$ cat src/rtl/pll_lock_supervisor.sv
// PLL lock supervisor: drives PLL RESETB, qualifies LOCK and sequences the downstream reset.
// Optional macro PLL_LOCK_SUP_DEGLITCH_EN requires 4 consecutive lock-low cycles in RUN before loss.
module pll_lock_supervisor #(
  parameter int SYNC_STAGES      = 2,
  parameter int PLL_RESET_CYCLES = 16,
  parameter int LOCK_TIMEOUT     = 65536,
  parameter int STABLE_CYCLES    = 1024,
  parameter int CNT_W            = 8
) (
  input  logic             clock_in,
  input  logic             reset_n,
  input  logic             locked,
  input  logic             force_relock,
  input  logic             clear_count,
  output logic             pll_resetb,
  output logic             sys_reset_n,
  output logic             ready,
  output logic             lock_lost,
  output logic             timeout,
  output logic [CNT_W-1:0] relock_count
);

  localparam int MAX_AB = (PLL_RESET_CYCLES > LOCK_TIMEOUT) ? PLL_RESET_CYCLES : LOCK_TIMEOUT;
  localparam int MAX_P  = (MAX_AB > STABLE_CYCLES) ? MAX_AB : STABLE_CYCLES;
  localparam int TMR_W  = $clog2(MAX_P) + 1;

  localparam logic [TMR_W-1:0] RST_LIM = TMR_W'(PLL_RESET_CYCLES);
  localparam logic [TMR_W-1:0] TO_LIM  = TMR_W'(LOCK_TIMEOUT);
  localparam logic [TMR_W-1:0] STB_LIM = TMR_W'(STABLE_CYCLES);

  typedef enum logic [1:0] {
    S_RESET_PLL,
    S_WAIT_LOCK,
    S_STABLE,
    S_RUN
  } state_e;

  state_e                 state_q, state_d;
  logic [TMR_W-1:0]       timer_q, timer_d, timer_inc;
  logic [SYNC_STAGES-1:0] sync_q;
  logic                   lock_s;
  logic                   loss;
  logic                   lock_lost_d, timeout_d;
  logic [CNT_W-1:0]       count_q, count_d;
  logic                   pll_resetb_q, sys_reset_n_q, ready_q, lock_lost_q, timeout_q;

  assign lock_s    = sync_q[SYNC_STAGES-1];
  assign timer_inc = timer_q + 1'b1;

`ifdef PLL_LOCK_SUP_DEGLITCH_EN
  logic [1:0] dg_q, dg_d;
  assign loss = !lock_s && (dg_q == 2'd3);
`else
  assign loss = !lock_s;
`endif

  always_comb begin
    // NOTE: every combinational output gets a default first so no path can infer a latch.
    state_d     = state_q;
    timer_d     = timer_q;
    lock_lost_d = 1'b0;
    timeout_d   = 1'b0;
    count_d     = count_q;
`ifdef PLL_LOCK_SUP_DEGLITCH_EN
    dg_d        = 2'd0;
`endif
    unique case (state_q)
      S_RESET_PLL: begin
        if (timer_inc == RST_LIM) begin
          state_d = S_WAIT_LOCK;
          timer_d = '0;
        end else begin
          timer_d = timer_inc;
        end
      end
      S_WAIT_LOCK: begin
        timer_d = '0;
        if (force_relock) begin
          state_d = S_RESET_PLL;
        end else if (lock_s) begin
          state_d = S_STABLE;
        end else if (timer_inc == TO_LIM) begin
          state_d   = S_RESET_PLL;
          timeout_d = 1'b1;
        end else begin
          timer_d = timer_inc;
        end
      end
      S_STABLE: begin
        timer_d = '0;
        if (force_relock) begin
          state_d = S_RESET_PLL;
        end else if (!lock_s) begin
          state_d = S_WAIT_LOCK;
        end else if (timer_inc == STB_LIM) begin
          state_d = S_RUN;
        end else begin
          timer_d = timer_inc;
        end
      end
      S_RUN: begin
        timer_d = '0;
        if (force_relock) begin
          state_d = S_RESET_PLL;
        end else if (loss) begin
          state_d     = S_RESET_PLL;
          lock_lost_d = 1'b1;
          if (count_q != {CNT_W{1'b1}}) count_d = count_q + 1'b1;
        end else begin
`ifdef PLL_LOCK_SUP_DEGLITCH_EN
          dg_d = lock_s ? 2'd0 : dg_q + 2'd1;
`endif
        end
      end
      default: begin
        state_d = S_RESET_PLL;
        timer_d = '0;
      end
    endcase
    // Clearing takes precedence over a same-cycle increment.
    if (clear_count) count_d = '0;
  end

  // NOTE: sequential state uses non-blocking assignments so all flops update from pre-edge values.
  always_ff @(posedge clock_in or negedge reset_n) begin
    if (!reset_n) begin
      sync_q        <= '0;
      state_q       <= S_RESET_PLL;
      timer_q       <= '0;
      count_q       <= '0;
      pll_resetb_q  <= 1'b0;
      sys_reset_n_q <= 1'b0;
      ready_q       <= 1'b0;
      lock_lost_q   <= 1'b0;
      timeout_q     <= 1'b0;
    end else begin
      sync_q        <= {sync_q[SYNC_STAGES-2:0], locked};
      state_q       <= state_d;
      timer_q       <= timer_d;
      count_q       <= count_d;
      // Outputs decode the next state so they switch on the edge that enters/leaves it.
      pll_resetb_q  <= (state_d != S_RESET_PLL);
      sys_reset_n_q <= (state_d == S_RUN);
      ready_q       <= (state_d == S_RUN);
      lock_lost_q   <= lock_lost_d;
      timeout_q     <= timeout_d;
    end
  end

`ifdef PLL_LOCK_SUP_DEGLITCH_EN
  always_ff @(posedge clock_in or negedge reset_n) begin
    if (!reset_n) dg_q <= 2'd0;
    else          dg_q <= dg_d;
  end
`endif

  assign pll_resetb   = pll_resetb_q;
  assign sys_reset_n  = sys_reset_n_q;
  assign ready        = ready_q;
  assign lock_lost    = lock_lost_q;
  assign timeout      = timeout_q;
  assign relock_count = count_q;

endmodule

$ cat config.mk
export PLATFORM = ihp-sg13g2
export DESIGN_NAME = pll_lock_supervisor
export DESIGN_NICKNAME = d
export VERILOG_FILES = /design/src/rtl/pll_lock_supervisor.sv
export SDC_FILE = /design/constraint.sdc
export NUM_CORES = 1
export LEC_CHECK = 0
export ABC_AREA = 1
export ABC_CLOCK_PERIOD_IN_PS = 2900
export BUFFER_PORTS_ARGS = -buffer_cell sg13g2_buf_2
export CELL_PAD_IN_SITES_DETAIL_PLACEMENT = 1
export CELL_PAD_IN_SITES_GLOBAL_PLACEMENT = 2
export CORE_MARGIN = 22
export CORE_UTILIZATION = 41
export DETAILED_ROUTE_END_ITERATION = 10
export PLACE_DENSITY_LB_ADDON = 0.2
export SLEW_MARGIN = 15
export SYNTH_ARGS = -nofsm -noshare
export SYNTH_HDL_FRONTEND = slang
export SYNTH_SLANG_ARGS = --single-unit
$ cat constraint.sdc
create_clock -name clock_in -period 2.9 [get_ports clock_in]
set_input_delay 0.58 -clock clock_in [delete_from_list [all_inputs] [get_ports clock_in]]
set_output_delay 0.58 -clock clock_in [all_outputs]
set_load 0.005 [all_outputs]
Yosys cells after proc, flatten, opt, wreduce, memory -nomap -nowiden

Index checks and enable logic that the tools add are counted.

Add/sub/neg operators: 2
Equality and inequality tests: 10
Mux-type cells: 30
Reduce and logical (&&, ||, !) cells: 5

Operators by type and width:

| cell                  | count |
|---|---|
| $mux 17               | 7 |
| $pmux 17 s4           | 1 |
| $mux 8                | 5 |
| $mux 2                | 9 |
| $add 17x1->17 const B | 1 |
| $eq 17x11->1 const B  | 1 |
| $eq 17x17->1 const B  | 1 |
| $eq 17x5->1 const B   | 1 |
| $add 8x1->8 const B   | 1 |
| $ne 8x8->1 const B    | 1 |
| $pmux 2 s4            | 1 |
| $mux 1                | 7 |
| $eq 2x2->1 const B    | 3 |
| $reduce_bool 2->1     | 3 |
| $reduce_and 4->1      | 1 |
| $eq 2x1->1 const B    | 1 |
| $logic_not 2->1       | 1 |
| $ne 2x1->1 const B    | 1 |
| $ne 2x2->1 const B    | 1 |

Flip-flop bits (word level): 33
Bits of input ports: 5
Output and inout port bits: 13
Word-level logic and storage cells: 55

Longest topological paths before layout

Word-level depth: 7
Depth in mapped cells: 15
Mapped depth without buffers: 15

Worst setup path before layout

No wires, ideal clock.

Path type: register to register
From: reg timer_q[0]
To: reg ready_q (netlist: ready)
Library setup time: 0.118 ns
Arrival time: 1.511 ns
Path slack: 1.271 ns
Stages on the path, launching flop included: 15
Period minus slack after synthesis: 1.629 ns
Cell sequence: dfrbpq_1 -> nand3_1 -> nor3_2 -> nand4_1 -> nor3_2 -> nand4_1 -> nand2_1 -> nand2_1 -> nor2_1 -> nand2_1 -> nor2_2 -> nand3_1 -> a21oi_2 -> nor2_2 -> nor2b_2

Cells in the longest elaborated chain, start to end: 7
Elaborated cells on any way between the ends: 13
Classes of those cells: add/sub: 1; eq/ne: 4; mux: 8

Ends and longest elaborated chain:

| item                                         | line   | text |
|---|---|---|
| start, declared                              | 39     | `logic [TMR_W-1:0] timer_q, timer_d, timer_inc;` |
| start signal, assigned                       | 139    | `timer_q <= timer_d;` |
| $add 17x1->17 (*)                            | 48     | `assign timer_inc = timer_q + 1'b1;` |
| $eq 17x11->1 or $eq 17x17->1 (tied branches) | 95, 82 |  |
| $mux 2 (on tied branches)                    | 95, 82 |  |
| $mux 2 (on tied branches)                    | 93, 80 |  |
| $mux 2 (on tied branches)                    | 91, 78 |  |
| $pmux 2 s4 (*)                               | 67     | `unique case (state_q)` |
| $eq 2x2->1 (*)                               | 144    | `ready_q <= (state_d == S_RUN);` |
| end signal, assigned                         | 144    |  |
| end, declared                                | 45     | `logic pll_resetb_q, sys_reset_n_q, ready_q, lock_lost_q, timeout_q;` |

Mark *: on every way between the ends. The rest lies on a longest branch, timed or not.
A chain may end at the register's enable or synchronous reset.

Final worst setup path

Same ends and word-level chain as after synthesis.

==> impl_metrics.ini <==
[status]
status = finished clean

[logic_synthesis]
synth.largest_area_cell = dfrbpq_1
ys_warn_count = 1
synth_seq_area_share = 0.555
synth_compound_area_frac = 0.0143
netlist_area_um2 = 2910
syn_inst = 187
ys_types = 21
syn_nets = 192
synth_top_area_frac = 0.555
synthMuxAreaShare = 0
synthTopCellsByArea = dfrbpq_1, nor2_1, nand2_1, inv_1, nor3_1
synth_most_common_cell = dfrbpq_1
ys.flop_type = dfrbpq_1
synthSimpleGateAreaFrac = 0.341
ys_seq_elements = 33
synth_comb_area_leader = simple AND/OR/NAND/NOR gates
avgSynthCellArea_um2 = 15.6
synth_common_cells = dfrbpq_1, nor2_1, inv_1
synth_xor_area_frac = 0.0299

[power_and_ir_drop]
peakVddDrop_v = 0.00305
p_int_uw = 861
clockPowerShare = 0.219
power_frac_comb = 0.117
switchingPower_uw = 226
leakage_uw = 0.221
powerDensity_nw_per_um2 = 333
swShare = 0.208
power_uw = 1090
p_seq_frac = 0.663

[route]
via_per_inst = 5.61
first_iter_violations = 32
vias = 1256
drt_wl_total_mm = 5.02
drcViolationCount = 0
wl_per_cell_um = 22.4
first_pass_iters = 5
ant_nets = 0

[clock_tree]
cts_resized = 0
postCtsHoldBufs = 0
cts_root_buffer = buf_4
h-tree-depth = 3
cts_buffers = 9
cts_tree = done
clock_path_buffers = 2
clkTransAtPathRegs_ps = 40
cts_setup_buffers = 0
clk_latency_ps = 220
cts.sinks = 33

[final_layout]
final_area_um2 = 3260
diodes = 0
syn_to_final_growth_pct = 12.1
drive_gt1_frac = 0.174
fillCellCount = 503
fin_nets = 224

[timing]
setup_tns_ps = 0
finClkSkew_ps = 3.09
hold_violations = 0
layout_min_cycle_time_ps = 1940
fmaxAchievable_mhz = 515
setup_viol_count_final = 0
relSlewSlack = 0.888
tightest_slew_ps = 280
slew_violations = 0
rsz0062_at_grt = no
drv_fanout = 0
period_share = 0.670

[global_routing]
grt_use_total = 0.0480
grt_pass1_wl_mm = 8.22
grt_pass1_vias = 1328
grt_start_max_net_pins = 9
antenna_found_initial = 0
grt_remaining_overflow = 0

[worst_hold_path]
min_from = sync_q[0]
hold_class = reg -> reg
min_to = sync_q[1]
hold_path_depth = 0

[placed_design]
io_buffers = 17
placed_area_um2 = 3090
hpwlAfterDp_mm = 3.73
globalplace.congestion = 0.487

[critical_path]
crit_fanout = 4
crit_buf_inv = 0
startpoint = timer_q[0]
r2r_start = timer_q[0]
start_kind = register
slowest_stage = nand4_1
arrival_ps = 2050
r2r_cells = 13
required_ps = 3010
critPathTopFamily = simple AND/OR/NAND/NOR gates
r2r_setup_slack_ps = 960
slowest_delay_ps = 240
critPathKind = reg -> reg
reg2reg_to = ready
crit_chain = nand3_1 > nor3_2 > nand4_1 > nor3_2 > nand4_1 > xnor2_1 > nor2_1 > nand2_1 > nor2_2 > nand3_1 > a21oi_2 > nor2_2 > nor2b_2
cp-end-kind = register

[flow_run]
maxCapViolations = 0

[die]
dieArea_um2 = 16400
io_pins = 18
die_y_um = 128
taps = 0
die_x_um = 128
initial_core_util = 0.417
placementRows = 22
coreArea_um2 = 6990
==> worst register-to-register path: stages (launching register included) <==
cell      delay (ps)
dfrbpq_1         220
nand3_1          150
nor3_2           130
nand4_1          230
nor3_2           150
nand4_1          240
xnor2_1          170
nor2_1            80
nand2_1           80
nor2_2            80
nand3_1          130
a21oi_2           90
nor2_2            50
nor2b_2           40
==> layout by cell type, fill, tap and decap left out <==
cell type / n
xnor2_1: 6
buf_1: 6
nand4_1: 8
a21oi_2: 1
nor2_1: 30
nor3_1: 16
buf_4: 9
nand2_2: 2
o21ai_1: 1
nor2_2: 3
nand2_1: 24
nor2b_2: 2
and2_1: 1
nor4_1: 2
nor3_2: 4
a21oi_1: 2
nand2b_1: 4
or2_2: 1
dfrbpq_1: 33
buf_2: 17
nand3_1: 8
nor2b_1: 8
inv_1: 36
==> state kept, by name, summed over array words and instances (netlist names) <==
| register | cells |
|---|---|
| lock_lost | 1 |
| pll_resetb | 1 |
| ready | 1 |
| relock_count | 8 |
| state_q | 2 |
| sync_q | 2 |
| timeout | 1 |
| timer_q | 17 |
==> logic make-up (layout without fill, tap and decap cells) <==
logic type | Yosys count | count (layout)
simple gates | 113 | 113
flops | 33 | 33
buf+inv | 31 | 68
xor+xnor | 6 | 6
compound gates | 4 | 4
==> per-layer routing <==
metal	wire length, µm	GRT usage	up-vias
Metal1	-	-	688
Metal2	2940	0.128	562
Metal3	2060	0.0719	6
Metal4	31	0	0
Metal5	0	0	-
==> power by group through the flow <==
stage          combinational [µW]  clock, µW  sequential [µW]
6_report                      128        238              721
5_1_grt                       148        266              725
4_1_cts                       131        246              721
3_5_place_dp                  128          0              726
3_3_place_gp                  124          0              722
2_1_floorplan                88.1          0              719
==> worst max-delay path by stage <==
| stage | end | cells past startpoint |
|---|---|---|
| 5_1_grt | pll_resetb | 14 |
| 3_3_place_gp | ready | 14 |
| 2_1_floorplan | ready | 14 |
| 4_1_cts | pll_resetb | 13 |
| 3_5_place_dp | ready | 13 |
| 6_report | ready | 13 |
==> layout make-up <==
class | instances | area [µm²] | share of cell area
Clock buffer | 9 | 131 | 0.0400
Clock inverter | 7 | 38.1 | 0.0117
Inverter | 29 | 158 | 0.0484
Multi-Input combinational cell | 123 | 1120 | 0.344
Sequential cell | 33 | 1620 | 0.496
Timing Repair Buffer | 23 | 198 | 0.0606
==> through the flow <==
stage          hold slack [ps]   util  cells  worst slack, ps
2_1_floorplan              184      -    187             1270
6_report                   197  0.467    224              956
3_3_place_gp               185  0.443    208              985
3_5_place_dp               187  0.443    208              962
5_1_grt                    198  0.467    224              737
4_1_cts                    199  0.467    224              936
Note: power is estimated with default switching activity, not from simulation.
